==> src/rtl/if_fetch_stage.sv <==
// ---------------------------------------------------------------------------
// if_fetch_stage
// Instruction-fetch stage: owns the PC register and the IF/ID pipeline
// register, drives a req/ack instruction-memory interface, and absorbs
// hazard stalls and control-flow redirects (including redirects that land
// on a fetch still outstanding in memory).
//
// Ports
//   clk, reset   rising-edge clock, asynchronous active-high reset
//   next_pc      resolved next PC from the next-PC select logic
//   redirect     next_pc is a branch/jump target; flush IF/ID
//   stall        hazard unit hold of PC and IF/ID
//   pc, pcp4     current fetch PC and pc+4 (combinational)
//   imem_req     fetch request, held until imem_ack
//   imem_addr    fetch address, stable while imem_req is high
//   imem_rdata   instruction word, valid with imem_ack
//   imem_ack     one-cycle completion pulse
//   ifid_instr   IF/ID instruction word
//   ifid_pcp4    IF/ID pc+4 of that instruction
//   ifid_valid   IF/ID holds a real instruction (0 = bubble)
//
// state | meaning
// FETCH | request outstanding (or about to issue after reset)
// HELD  | word returned during a stall, parked in the skid register
// DROP  | redirected while a fetch was outstanding; wait for and discard it
// ---------------------------------------------------------------------------
module if_fetch_stage #(
    parameter logic [31:0] RESET_PC  = 32'h0000_0000,
    parameter logic [31:0] NOP_INSTR = 32'h0000_0000
) (
    input  logic        clk,
    input  logic        reset,
    input  logic [31:0] next_pc,
    input  logic        redirect,
    input  logic        stall,
    output logic [31:0] pc,
    output logic [31:0] pcp4,
    output logic        imem_req,
    output logic [31:0] imem_addr,
    input  logic [31:0] imem_rdata,
    input  logic        imem_ack,
    output logic [31:0] ifid_instr,
    output logic [31:0] ifid_pcp4,
    output logic        ifid_valid
);

    localparam logic [1:0] ST_FETCH = 2'd0;
    localparam logic [1:0] ST_HELD  = 2'd1;
    localparam logic [1:0] ST_DROP  = 2'd2;

    logic [1:0]  state;
    logic [31:0] fetch_addr;
    logic [31:0] skid;
    logic        ack_seen;

    // An ack with no request outstanding is not a completion.
    assign ack_seen  = imem_ack & imem_req;
    assign pcp4      = pc + 32'd4;
    assign imem_addr = fetch_addr;

    always_ff @(posedge clk or posedge reset) begin
        if (reset) begin
            state      <= ST_FETCH;
            pc         <= RESET_PC;
            fetch_addr <= RESET_PC;
            imem_req   <= 1'b0;
            skid       <= NOP_INSTR;
            ifid_instr <= NOP_INSTR;
            ifid_pcp4  <= 32'h0000_0000;
            ifid_valid <= 1'b0;
        end else if (redirect) begin
            // Redirect overrides stall: the pipeline behind is being flushed.
            pc         <= next_pc;
            skid       <= NOP_INSTR;
            ifid_instr <= NOP_INSTR;
            ifid_valid <= 1'b0;
            case (state)
                ST_FETCH: begin
                    if (imem_req && !imem_ack) begin
                        // Memory is still working on the old address; it
                        // cannot be cancelled, so wait it out in DROP.
                        state <= ST_DROP;
                    end else begin
                        imem_req   <= 1'b1;
                        fetch_addr <= next_pc;
                    end
                end
                ST_HELD: begin
                    state      <= ST_FETCH;
                    imem_req   <= 1'b1;
                    fetch_addr <= next_pc;
                end
                ST_DROP: begin
                    if (ack_seen) begin
                        state      <= ST_FETCH;
                        fetch_addr <= next_pc;
                    end
                end
                default: state <= ST_FETCH;
            endcase
        end else begin
            case (state)
                ST_FETCH: begin
                    if (ack_seen) begin
                        if (!stall) begin
                            ifid_instr <= imem_rdata;
                            ifid_pcp4  <= pcp4;
                            ifid_valid <= 1'b1;
                            pc         <= next_pc;
                            fetch_addr <= next_pc;
                        end else begin
                            skid     <= imem_rdata;
                            imem_req <= 1'b0;
                            state    <= ST_HELD;
                        end
                    end else begin
                        if (!imem_req) begin
                            imem_req   <= 1'b1;
                            fetch_addr <= pc;
                        end
                        if (!stall) begin
                            ifid_instr <= NOP_INSTR;
                            ifid_valid <= 1'b0;
                        end
                    end
                end
                ST_HELD: begin
                    // pc still addresses the parked word, so pcp4 is its pc+4.
                    if (!stall) begin
                        ifid_instr <= skid;
                        ifid_pcp4  <= pcp4;
                        ifid_valid <= 1'b1;
                        pc         <= next_pc;
                        fetch_addr <= next_pc;
                        imem_req   <= 1'b1;
                        state      <= ST_FETCH;
                    end
                end
                ST_DROP: begin
                    // Returned word belongs to the abandoned path; refetch at pc.
                    if (ack_seen) begin
                        state      <= ST_FETCH;
                        fetch_addr <= pc;
                    end
                end
                default: state <= ST_FETCH;
            endcase
        end
    end

endmodule

==> config.mk <==
export PLATFORM = asap7
export DESIGN_NAME = if_fetch_stage
export DESIGN_NICKNAME = d
export VERILOG_FILES = /design/src/rtl/if_fetch_stage.sv
export SDC_FILE = /design/constraint.sdc
export NUM_CORES = 1
export LEC_CHECK = 0
export ABC_CLOCK_PERIOD_IN_PS = 500
export BUFFER_PORTS_ARGS = -buffer_cell BUFx2_ASAP7_75t_R
export CORE_MARGIN = 0.75
export CORE_UTILIZATION = 55
export CORNER = BC
export CTS_CLUSTER_DIAMETER = 10
export DETAILED_ROUTE_END_ITERATION = 6
export PLACE_DENSITY = 0.86
export SKIP_LAST_GASP = 1
export SYNTH_ARGS = -nofsm -noshare
export SYNTH_HDL_FRONTEND = slang
export SYNTH_SLANG_ARGS = --single-unit
==> constraint.sdc <==
# times in ps, capacitances in fF
create_clock -name clk -period 500 [get_ports clk]
set_clock_uncertainty 20 [all_clocks]
set_input_delay 100 -clock clk [delete_from_list [all_inputs] [get_ports clk]]
set_output_delay 100 -clock clk [all_outputs]
set_load 10 [all_outputs]
==> asap7_excerpts/config.mk <==
# From asap7/config.mk (excerpt)
# A value set with ?= is a default, which the design's own settings replace.
export DONT_USE_CELLS          = *x1p*_ASAP7* *xp*_ASAP7*
export DONT_USE_CELLS          += SDF* ICG*
export PLACE_DENSITY ?= 0.60
export MIN_ROUTING_LAYER       ?= M2
export MIN_CLK_ROUTING_LAYER   ?= M4
export MAX_ROUTING_LAYER       ?= M7
==> asap7_excerpts/tech.lef <==
# From asap7/lef/asap7_tech_1x_201209.lef (excerpt)
LAYER M1
  TYPE ROUTING ;
  DIRECTION VERTICAL ;
  PITCH 0.036 ;
  WIDTH 0.018 ;
END M1
LAYER M2
  TYPE ROUTING ;
  DIRECTION HORIZONTAL ;
  WIDTH 0.018 ;
  PITCH 0.045 0.036 ;
END M2
LAYER M3
  TYPE ROUTING ;
  DIRECTION VERTICAL ;
  PITCH 0.036 ;
  WIDTH 0.018 ;
END M3
LAYER M4
  TYPE ROUTING ;
  DIRECTION HORIZONTAL ;
  PITCH 0.048 ;
  WIDTH 0.024 ;
END M4
LAYER M5
  TYPE ROUTING ;
  DIRECTION VERTICAL ;
  PITCH 0.048 ;
  WIDTH 0.024 ;
END M5
LAYER M6
  TYPE ROUTING ;
  DIRECTION HORIZONTAL ;
  PITCH 0.064 ;
  WIDTH 0.032 ;
END M6
LAYER M7
  TYPE ROUTING ;
  DIRECTION VERTICAL ;
  PITCH 0.064 ;
  WIDTH 0.032 ;
  TYPE ROUTING ;
  DIRECTION VERTICAL ;
END M7
# From asap7/lef/asap7sc7p5t_28_R_1x_220121a.lef (excerpt)
SITE asap7sc7p5t
  CLASS CORE ;
  SIZE 0.054 BY 0.270 ;
END asap7sc7p5t
==> asap7_excerpts/setRC.tcl <==
# From asap7/setRC.tcl (excerpt)
# kohm/um and fF/um, for estimates until the routed wires are extracted.
set_layer_rc -layer M2 -resistance 4.62311E-02 -capacitance 1.84542E-01
set_layer_rc -layer M3 -resistance 3.63251E-02 -capacitance 1.53955E-01
set_layer_rc -layer M4 -resistance 2.03083E-02 -capacitance 1.89434E-01
set_layer_rc -layer M5 -resistance 1.93005E-02 -capacitance 1.71593E-01
set_layer_rc -layer M6 -resistance 1.18619E-02 -capacitance 1.76146E-01
set_layer_rc -layer M7 -resistance 1.25311E-02 -capacitance 1.47030E-01
set_wire_rc -signal -resistance 3.23151E-02 -capacitance 1.73323E-01
set_wire_rc -clock -resistance 5.13971E-02 -capacitance 1.44549E-01
==> asap7_excerpts/cells.lib <==
/* An excerpt, not the whole library; the values are those that the flow read. It holds, for a
   selection of cell families, the type with the most instances after synthesis of the first run.
   Some cells of the worst setup path after layout of the first run are included. Delay tables are
   given for some arcs of that path, cut to the rows and columns near its slews and loads. Further
   tables are examples, with their first few index points only. Units and nominal conditions, the
   same in each file, are given once. Everything else is left out. */
/* asap7/lib/NLDM/asap7sc7p5t_AO_RVT_FF_nldm_211120.lib.gz */
library (asap7sc7p5t_AO_RVT_FF_nldm_211120) {
  delay_model : table_lookup;
  capacitive_load_unit (1,ff);
  leakage_power_unit : "1pW";
  time_unit : "1ps";
  voltage_unit : "1V";
  nom_temperature : 0;
  nom_voltage : 0.77;
  operating_conditions (PVT_0P77V_0C) {
    process : 1;
    temperature : 0;
    voltage : 0.77;
  }
  cell (AO22x1_ASAP7_75t_R) {
    area : 0.13122;
    leakage_power () {
      value : 71.8776;
    }
    pin (Y) {
      direction : output;
      function : "(A1 * A2) + (B1 * B2)";
    }
    pin (A1) {
      direction : input;
      capacitance : 0.415121;
      rise_capacitance : 0.415121;
      fall_capacitance : 0.414887;
    }
    pin (A2) {
      direction : input;
      capacitance : 0.451093;
      rise_capacitance : 0.445555;
      fall_capacitance : 0.451093;
    }
    pin (B1) {
      direction : input;
      capacitance : 0.439486;
      rise_capacitance : 0.439486;
      fall_capacitance : 0.434294;
    }
    pin (B2) {
      direction : input;
      capacitance : 0.466129;
      rise_capacitance : 0.466129;
      fall_capacitance : 0.465552;
    }
  }
}
/* asap7/lib/NLDM/asap7sc7p5t_INVBUF_RVT_FF_nldm_220122.lib.gz */
library (asap7sc7p5t_INVBUF_RVT_FF_nldm_211120) {
  lu_table_template (delay_template_7x7_x1) {
    variable_1 : input_net_transition;
    variable_2 : total_output_net_capacitance;
  }
  cell (BUFx2_ASAP7_75t_R) {
    area : 0.0729;
    pin (Y) {
      direction : output;
      function : "A";
      timing () {
        related_pin : "A";
        timing_sense : positive_unate;
        timing_type : combinational;
        cell_fall (delay_template_7x7_x1) {
          index_1 ("5, 10");
          index_2 ("5.76, 11.52");
          values ( \
            "19.421, 26.363", \
            "21.0313, 27.9712" \
          );
        }
      }
    }
    pin (A) {
      direction : input;
      capacitance : 0.577042;
      rise_capacitance : 0.577042;
      fall_capacitance : 0.576706;
    }
  }
  cell (INVx1_ASAP7_75t_R) {
    area : 0.04374;
    leakage_power () {
      value : 32.6162;
    }
    pin (Y) {
      direction : output;
      function : "!A";
    }
    pin (A) {
      direction : input;
      capacitance : 0.683716;
      rise_capacitance : 0.683678;
      fall_capacitance : 0.683716;
    }
  }
}
/* asap7/lib/NLDM/asap7sc7p5t_OA_RVT_FF_nldm_211120.lib.gz */
library (asap7sc7p5t_OA_RVT_FF_nldm_211120) {
  cell (OA21x2_ASAP7_75t_R) {
    area : 0.10206;
    leakage_power () {
      value : 118.393;
    }
    pin (Y) {
      direction : output;
      function : "(A1 * B) + (A2 * B)";
    }
    pin (A1) {
      direction : input;
      capacitance : 0.618357;
      rise_capacitance : 0.61012;
      fall_capacitance : 0.618357;
    }
    pin (A2) {
      direction : input;
      capacitance : 0.64849;
      rise_capacitance : 0.64849;
      fall_capacitance : 0.648421;
    }
    pin (B) {
      direction : input;
      capacitance : 0.636321;
      rise_capacitance : 0.636321;
      fall_capacitance : 0.629252;
    }
  }
}
/* asap7/lib/NLDM/asap7sc7p5t_SIMPLE_RVT_FF_nldm_211120.lib.gz */
library (asap7sc7p5t_SIMPLE_RVT_FF_nldm_250407) {
  lu_table_template (delay_template_7x7) {
    variable_1 : input_net_transition;
    variable_2 : total_output_net_capacitance;
  }
  cell (AND2x2_ASAP7_75t_R) {
    area : 0.08748;
    pin (Y) {
      direction : output;
      function : "(A * B)";
      timing () {
        related_pin : "A";
        timing_sense : positive_unate;
        timing_type : combinational;
        cell_fall (delay_template_7x7) {
          index_1 ("10, 20, 40");
          index_2 ("1.44, 2.88");
          values ( \
            "16.4898, 18.7461", \
            "19.8157, 22.0731", \
            "25.0816, 27.4386" \
          );
        }
      }
    }
    pin (A) {
      direction : input;
      capacitance : 0.565527;
      rise_capacitance : 0.565527;
      fall_capacitance : 0.554236;
    }
    pin (B) {
      direction : input;
      capacitance : 0.577011;
      rise_capacitance : 0.576139;
      fall_capacitance : 0.577011;
    }
  }
  cell (NAND2x1_ASAP7_75t_R) {
    area : 0.08748;
    cell_leakage_power : 73.0228;
    leakage_power () {
      value : 73.0228;
    }
    pin (Y) {
      direction : output;
      function : "(!A) + (!B)";
    }
    pin (A) {
      direction : input;
      capacitance : 1.07898;
      rise_capacitance : 1.07898;
      fall_capacitance : 1.04531;
    }
    pin (B) {
      direction : input;
      capacitance : 1.08055;
      rise_capacitance : 1.07894;
      fall_capacitance : 1.08055;
    }
  }
  cell (OR3x2_ASAP7_75t_R) {
    area : 0.10206;
    pin (Y) {
      direction : output;
      function : "(A) + (B) + (C)";
      timing () {
        related_pin : "B";
        timing_sense : positive_unate;
        timing_type : combinational;
        cell_fall (delay_template_7x7) {
          index_1 ("20, 40");
          index_2 ("11.52, 23.04");
          values ( \
            "42.7785, 56.9524", \
            "47.0778, 61.2802" \
          );
        }
      }
    }
    pin (A) {
      direction : input;
      capacitance : 0.654571;
      rise_capacitance : 0.654571;
      fall_capacitance : 0.653536;
    }
    pin (B) {
      direction : input;
      capacitance : 0.613134;
      rise_capacitance : 0.601292;
      fall_capacitance : 0.613134;
    }
    pin (C) {
      direction : input;
      capacitance : 0.643408;
      rise_capacitance : 0.630368;
      fall_capacitance : 0.643408;
    }
  }
}
/* asap7/lib/NLDM/asap7sc7p5t_SEQ_RVT_FF_nldm_220123.lib */
library (asap7sc7p5t_SEQ_RVT_FF_nldm_220123) {
  lu_table_template (delay_template_7x7) {
    variable_1 : input_net_transition;
    variable_2 : total_output_net_capacitance;
  }
  power_lut_template (passive_power_template_7x1) {
    variable_1 : input_transition_time;
  }
  cell (DFFASRHQNx1_ASAP7_75t_R) {
    area : 0.37908;
    leakage_power () {
      value : 190.671;
    }
    pin (QN) {
      direction : output;
      function : "IQN";
      timing () {
        related_pin : "CLK";
        timing_sense : non_unate;
        timing_type : rising_edge;
        cell_fall (delay_template_7x7) {
          index_1 ("5, 10, 20");
          index_2 ("2.88, 5.76, 11.52, 23.04");
          values ( \
            "46.7566, 56.3899, 71.9257, 99.6584", \
            "48.2945, 57.9249, 73.4601, 101.169", \
            "51.0991, 60.73, 76.2625, 103.966" \
          );
        }
      }
    }
    pin (CLK) {
      direction : input;
      capacitance : 0.503152;
      rise_capacitance : 0.503152;
      fall_capacitance : 0.502958;
      internal_power () {
        when : "(!D * !RESETN * !SETN * !QN)";
        rise_power (passive_power_template_7x1) {
          index_1 ("5, 10, 20");
          values ( \
            "0.3345, 0.32966, 0.324972" \
          );
        }
      }
    }
    pin (D) {
      direction : input;
      capacitance : 0.623429;
      rise_capacitance : 0.623429;
      fall_capacitance : 0.620511;
    }
    pin (RESETN) {
      direction : input;
      capacitance : 0.802909;
      rise_capacitance : 0.802909;
      fall_capacitance : 0.800303;
    }
    pin (SETN) {
      direction : input;
      capacitance : 1.16446;
      rise_capacitance : 1.16211;
      fall_capacitance : 1.16446;
    }
    ff (IQN,IQNN) {
      clear : "!SETN";
      clocked_on : "CLK";
      next_state : "!D";
      preset : "!RESETN";
    }
  }
}
======== Cells and area after synthesis of the first run, for the excerpt's cell types ========
instances and area
  cell                           count  total area (sq um)
  INVx1                          169    7.392
  DFFASRHQNx1                    164    62.169
  NAND2x1                        79     6.911
  OA21x2                         71     7.246
  AO22x1                         64     8.398
  BUFx2                          56     4.082
  AND2x2                         28     2.449
  OR3x2                          1      0.102
  types not in the excerpt (28)  229    27.440
  all cells                      861    126.190

======== Slew, load and delay along the final worst setup path of the first run ========
With extracted wires. A load is pins plus wire; the timer also models wire resistance, so a delay can differ from the table's value at that load.
start of the path
  path type ............................... reg2out
  launch clock arrival .................... 63.0 ps
arcs
  cell         timing arc  transitions   wire delay to the input (ps)  input slew (ps)  fanout  load capacitance (fF)  cell delay (ps)
  DFFASRHQNx1  CLK to QN   rise to fall  0.0                           15.3             7       6.42                   60.9
  OR5x2        A to Y      fall to fall  0.5                           45.2             6       5.70                   50.9
  OR2x2        B to Y      fall to fall  1.1                           26.7             8       6.82                   29.7
  OR3x2        B to Y      fall to fall  1.3                           23.0             14      13.62                  44.7
  OR5x1        E to Y      fall to fall  0.8                           43.3             4       5.15                   51.2
  AND2x2       A to Y      fall to fall  0.5                           36.1             1       0.98                   23.3
  BUFx2        A to Y      fall to fall  0.1                           7.0              1       10.26                  24.9
at the end point
  arrival time ............................ 354.0 ps
  data required time ...................... 380.0 ps
  setup slack ............................. 26.0 ps

==> reports/qor.txt, run 1 <==
worst skew pair latency = 63 ps
fraction of registers with async set/reset = 100%
first-pass GRT wire length = 4400 um
relative slew slack = 26.8%
status = finished, final reports clean
GR Layer Usage M4 = 4.50%
P per Cell Area = 12500 nW/um^2
vias per cell = 6.97
Site Rows = 55
GR Layer Usage M2 = 28.1%
CTS H-tree depth = 4
unrepaired setup endpoints after global routing = false
Hold Crit Class = register to register
CP max FO = 14
register share of total power = 30.5%
vias = 9343
fillcell total = 1120
CTS root buffer = BUFx4
Worst Setup End Kind = primary output
Post-CTS Hold Buffers = 0
placed wire-length estimate = 1960 um
LEAKAGE = 0.0700 uW
setup TNS = 0 ps
total gr overflow = 0
critical path startpoint category = register
drt drc = 0
RePlAce Congestion = 0.561
post-synthesis cell count = 861
clock sinks = 164
Buf+Inv Stages, Crit Path = 1
crit-path max cell delay = 61 ps
clock tree buffer depth = 2
sw power = 916 uW
DR pass1 iterations = 4
die area = 277 um^2
TritonCTS clock tree = built
start point of the critical path = pc[2]
Slew Limit Fails = 0
antenna cells = 0
Num CTS Buffers = 17
CTS clk-pin slew, worst paths = 15 ps
Max Clk Rate = 2110 MHz
Hold Worst Slack = 18.9 ps
post-synthesis sequential area ratio = 49.3%
combinational share of power = 46.6%
layout cell share with drive strength beyond 1 = 36.3%
Boundary Pins = 231
Area growth syn-to-layout = 23.4%
Syn Std Cell Area = 126 um^2
#FFs+latches synth = 164
via count of the first global-routing pass = 8595
clock power share = 22.8%
pin count of the biggest net entering global routing = 91
core area = 225 um^2
height of the chip = 16.6 um
drt wl/cell = 2.05 um
Iteration-0 DRC Markers = 248
Worst-Margin Slew = 234 ps
switching share of power = 47.0%
CP max stage cell = DFFASRHQNx1
Post-CTS Setup Bufs = 0
Synth cell types = 36
GRT Max-Usage Layer = M2
Starting Density = 56.2%
Final ANT Viol Nets = 0
Data arrival, critical path = 354 ps
R2R Path Start = state[1]
CTS resizes = 0
WL final = 2750 um
worst-case vdd ir drop = 4.97 mV
GRT Overall Usage = 12.1%
P_int = 1030 uW
Die Wd = 16.6 um
Mapped Avg Cell Area = 0.147 um^2
Max-Cap Viols = 0
endpoints failing setup = 0
top_reg_cell synth = DFFASRHQNx1
worst-path cell chain = OR5x2 > OR2x2 > OR3x2 > OR5x1 > AND2x2 > BUFx2
input/output buffers = 230
Top delay family on crit path = simple AND/OR/NAND/NOR gates
GR Layer Usage M3 = 23.9%
Nets = 1287
Final period util = 94.8%
synthesis warning total = 1
Setup CP Type = register to primary output
Hold Vio Cnt, Final = 0
Tmin final = 474 ps
Req. time, crit path = 380 ps
hold_sp = ifid_instr[8]
Final Util = 69.4%
## routing by layer
layer  vias up  routed length (um)
M7           -                   0
M6           0                   0
M5           0                 104
M4         137                 355
M3         794                1330
M2        5052                 954
M1        3360                   -
## cell type report
type	count	area (um^2)	area share, %
tie cells	164	7.17	4.61
clock inverters	14	2.93	1.88
repair buffers	241	18.0	11.5
clock buffers	18	3.54	2.27
flip-flops and latches	164	62.2	39.9
well taps	110	3.21	2.06
inverters	169	7.42	4.77
multi-input cells	461	51.3	33.0
## layout by cell type, fill, tap and decap left out, types with 5 or more instances in the layout
master / Yosys / final
OR2x2: 5 / 5
DFFASRHQNx1: 164 / 164
INVx1: 169 / 168
OA22x2: 32 / 32
OR3x1: 13 / 13
OAI21x1: 6 / 6
AO21x1: 31 / 31
NOR2x1: 40 / 40
BUFx10: 0 / 16
BUFx2: 56 / 230
BUFx3: 5 / 10
NAND2x1: 79 / 79
OR4x1: 5 / 5
AND2x2: 28 / 28
AO22x1: 64 / 64
TIEHIx1: 1 / 164
OAI22x1: 35 / 35
XNOR2x2: 19 / 19
OA21x2: 71 / 71
OA211x2: 5 / 5
## cells in the mapped netlist, types with 19 or more instances
cell type | number | area share [%]
NOR2x1 | 40 | 2.8
OA22x2 | 32 | 3.7
DFFASRHQNx1 | 164 | 49
NAND2x1 | 79 | 5.5
INVx1 | 169 | 5.9
XNOR2x2 | 19 | 2.4
OA21x2 | 71 | 5.7
OAI22x1 | 35 | 4.0
AO22x1 | 64 | 6.7
BUFx2 | 56 | 3.2
AND2x2 | 28 | 1.9
AO21x1 | 31 | 2.1
## logic make-up (layout without fill, tap and decap cells)
group | Yosys count | count (layout) | synth area share (%)
xor+xnor | 21 | 21 | 2.68
buf+inv | 235 | 442 | 10.0
flops | 164 | 164 | 49.3
simple gates | 188 | 188 | 13.5
other cells | 1 | 164 | 0.0347
compound gates | 252 | 252 | 24.5
## worst paths after layout
| path | end | slack [ps] | cells past startpoint |
|---|---|---|---|
| worst max-delay path | pcp4[30] | 26 | 6 |
| worst min-delay path | ifid_instr[8] | 19 | 1 |
| worst max register to register | imem_addr[8] | 163 | 5 |
| worst min register to register | ifid_instr[8] | 19 | 1 |
| max in group asynchronous | imem_addr[8] | 345 | 3 |
| min in group asynchronous | imem_addr[25] | 35 | 2 |
## state kept, by name, summed over array words and instances (netlist names)
name,count
ifid_instr,32
ifid_pcp4,32
ifid_valid,1
imem_addr,32
imem_req,1
pc,32
skid,32
state,2
## metrics by stage
step           std cells  total power (uW)  setup WS [ps]  cell area [um^2]
2_1_floorplan       1024              1340           71.8               133
3_3_place_gp        1308              1510           98.1               149
3_5_place_dp        1308              1510           94.4               149
4_1_cts             1340              1950           26.6               155
5_1_grt             1341              2000           18.1               156
6_report            1341              1950           26.0               156
## power by group through the flow
| stage | clock (uW) | combinational [uW] | sequential, uW |
|---|---|---|---|
| floorplan | 0 | 752 | 592 |
| global placement | 0 | 905 | 603 |
| detailed placement | 0 | 908 | 605 |
| CTS | 448 | 910 | 596 |
| global route | 464 | 937 | 601 |
| finish | 446 | 910 | 596 |
Note: power is estimated with default switching activity, not from simulation.
==> run 2, diff against run 1 <==
CORE_UTILIZATION = 50   (was 55)
GPL_TIMING_DRIVEN = 0   (was default)
PLACE_DENSITY = 0.8   (was 0.86)
==> run 2 against run 1 <==
  * Clock-buffer cell count grew 1
  * Non-clock buffer count grew 56
  * Worst setup slack gained 11 ps
  * Routed wire length grew 2.1%
  * Critical path depth grew 1
==> reports/qor.txt, run 2 (synthesized netlist as in run 1, its figures left out) <==
Worst Setup End Kind = primary output
FF-to-FF path depth = 6
Place WS = 104 ps
Req. time, crit path = 380 ps
Hold Path Depth = 1
stages on the worst setup path = 7
antenna cells = 0
Starting Density = 50.8%
Final period util = 92.6%
Final WS setup = 36.9 ps
via count of the first global-routing pass = 8783
Setup CP Type = register to primary output
worst-path cell chain = OR5x2 > OR2x2 > BUFx6f > OR3x2 > OR5x1 > AND2x2 > BUFx2
crit path capture = pcp4[30]
setup TNS = 0 ps
status = finished, final reports clean
Data arrival, critical path = 343 ps
RePlAce Congestion = 0.553
Area growth syn-to-layout = 27.1%
FF-to-FF setup slack = 217 ps
CTS root buffer = BUFx4
TritonCTS clock tree = built
start point of the critical path = pc[2]
Num CTS Buffers = 17
DR WL M4 = 319 um
drt wl/cell = 2.00 um
Post-CTS Hold Buffers = 0
vias = 9400
Site Rows = 58
GRT Overall Usage = 11.2%
clock sinks = 164
input/output buffers = 228
Hold Crit Class = register to register
placed wire-length estimate = 2150 um
crit-path max cell delay = 61 ps
Hold Vio Cnt, Final = 0
CTS resizes = 0
pin count of the biggest net entering global routing = 50
placed instance count = 1371
Final ANT Viol Nets = 0
WL final = 2800 um
worst-case vdd ir drop = 6.00 mV
Slew Limit Fails = 0
Post-CTS Setup Bufs = 0
Buf+Inv Stages, Crit Path = 2
worst skew pair latency = 63 ps
commonest cells after routing, fill and taps aside = BUFx2 (285), INVx1 (168), DFFASRHQNx1 (164), TIEHIx1 (164), NAND2x1 (79)
LEAKAGE = 0.0742 uW
Max Clk Rate = 2160 MHz
die area = 302 um^2
DR pass1 iterations = 4
vias per cell = 6.70
Top delay family on crit path = simple AND/OR/NAND/NOR gates
P per Cell Area = 12300 nW/um^2
height of the chip = 17.4 um
Tmin final = 463 ps
endpoints failing setup = 0
drt drc = 0
commonest non-fill, non-tap cell in the layout = BUFx2
CTS clk-pin slew, worst paths = 14 ps
fillcell total = 1368
layout cell share with drive strength beyond 1 = 39.1%
total power = 1970 uW
CP max FO = 8
unrepaired setup endpoints after global routing = false
M2 Wirelength = 978 um
relative slew slack = 71.8%
Iteration-0 DRC Markers = 127
CTS H-tree depth = 4
Nets = 1343
critical path startpoint category = register
RR Endpoint = ifid_pcp4[31]
first-pass GRT wire length = 4390 um
Boundary Pins = 231
R2R Path Start = pc[2]
total gr overflow = 0
Non-Filler Instances = 1403
Worst-Margin Slew = 90.4 ps
CP max stage cell = DFFASRHQNx1
WL M3 = 1390 um
Max-Cap Viols = 0
core area = 249 um^2
Die Wd = 17.4 um
clock tree buffer depth = 2
==> run 2: cell types whose count changed in the layout (fill, tap and decap cells not counted) <==
cell          delta
BUFx2           +55
CKINVDCx5p33     -1
BUFx8            -1
BUFx6f           +5
INVx3            +1
BUFx16f          +2
INVx4            +1
BUFx12           +1
INVx5            -1
CKINVDCx8        -1
BUFx3            -5
==> run 2: power breakdown <==
| part | total [uW] | switching [uW] | internal [uW] |
|---|---|---|---|
| combinational | 939 | 640 | 298 |
| sequential | 584 | 56.9 | 527 |
| clock | 442 | 217 | 225 |
| total | 1970 | 915 | 1050 |
==> run 2: routing by layer <==
metal / vias to the layer above / share of wire [%] / global-route usage [%]
M1: 3472 / - / -
M2: 5119 / 35 / 25.3
M3: 678 / 50 / 23.0
M4: 131 / 11 / 3.63
M5: 0 / 4.1 / 3.24
M6: 0 / 0 / 0
M7: - / 0 / 0
==> run 2: area by class of cell <==
cell class                 count  area, um^2  share of cell area [%]
buffer                        66        5.25                    3.27
inverter                     169        7.42                    4.63
tap                          116        3.38                    2.11
tie                          164        7.17                    4.47
clock buffer                  19        3.67                    2.29
timing repair buffer         231        17.6                    11.0
sequential                   164        62.2                    38.8
multi-input combinational    461        51.3                    32.0
clock inverter                13        2.35                    1.46
==> run 2: worst min path at each step <==
stage                   start             end  slack [ps]
2_1_floorplan   ifid_pcp4[25]   ifid_pcp4[25]          17
3_3_place_gp    ifid_pcp4[27]   ifid_pcp4[27]          19
3_5_place_dp    ifid_pcp4[27]   ifid_pcp4[27]          19
4_1_cts         ifid_pcp4[27]   ifid_pcp4[27]          19
5_1_grt         ifid_pcp4[25]   ifid_pcp4[25]          20
6_report       ifid_instr[12]  ifid_instr[12]          19
==> run 2: worst register-to-register path: cells and delay by family (launching register included) <==
kind,cells,stage delay (ps)
compound gates,1,16
flops,1,61
buf+inv,1,15
simple gates,4,155
==> run 2: stage by stage <==
stage / hold slack (ps) / utilization, % / instance area (um^2)
after floorplan: 17.3 / - / 133
after global placement: 18.6 / 61.7 / 153
after detailed placement: 18.6 / 62.1 / 154
after CTS: 18.8 / 64.5 / 160
after global routing: 20.2 / 64.5 / 160
final: 18.7 / 64.5 / 160
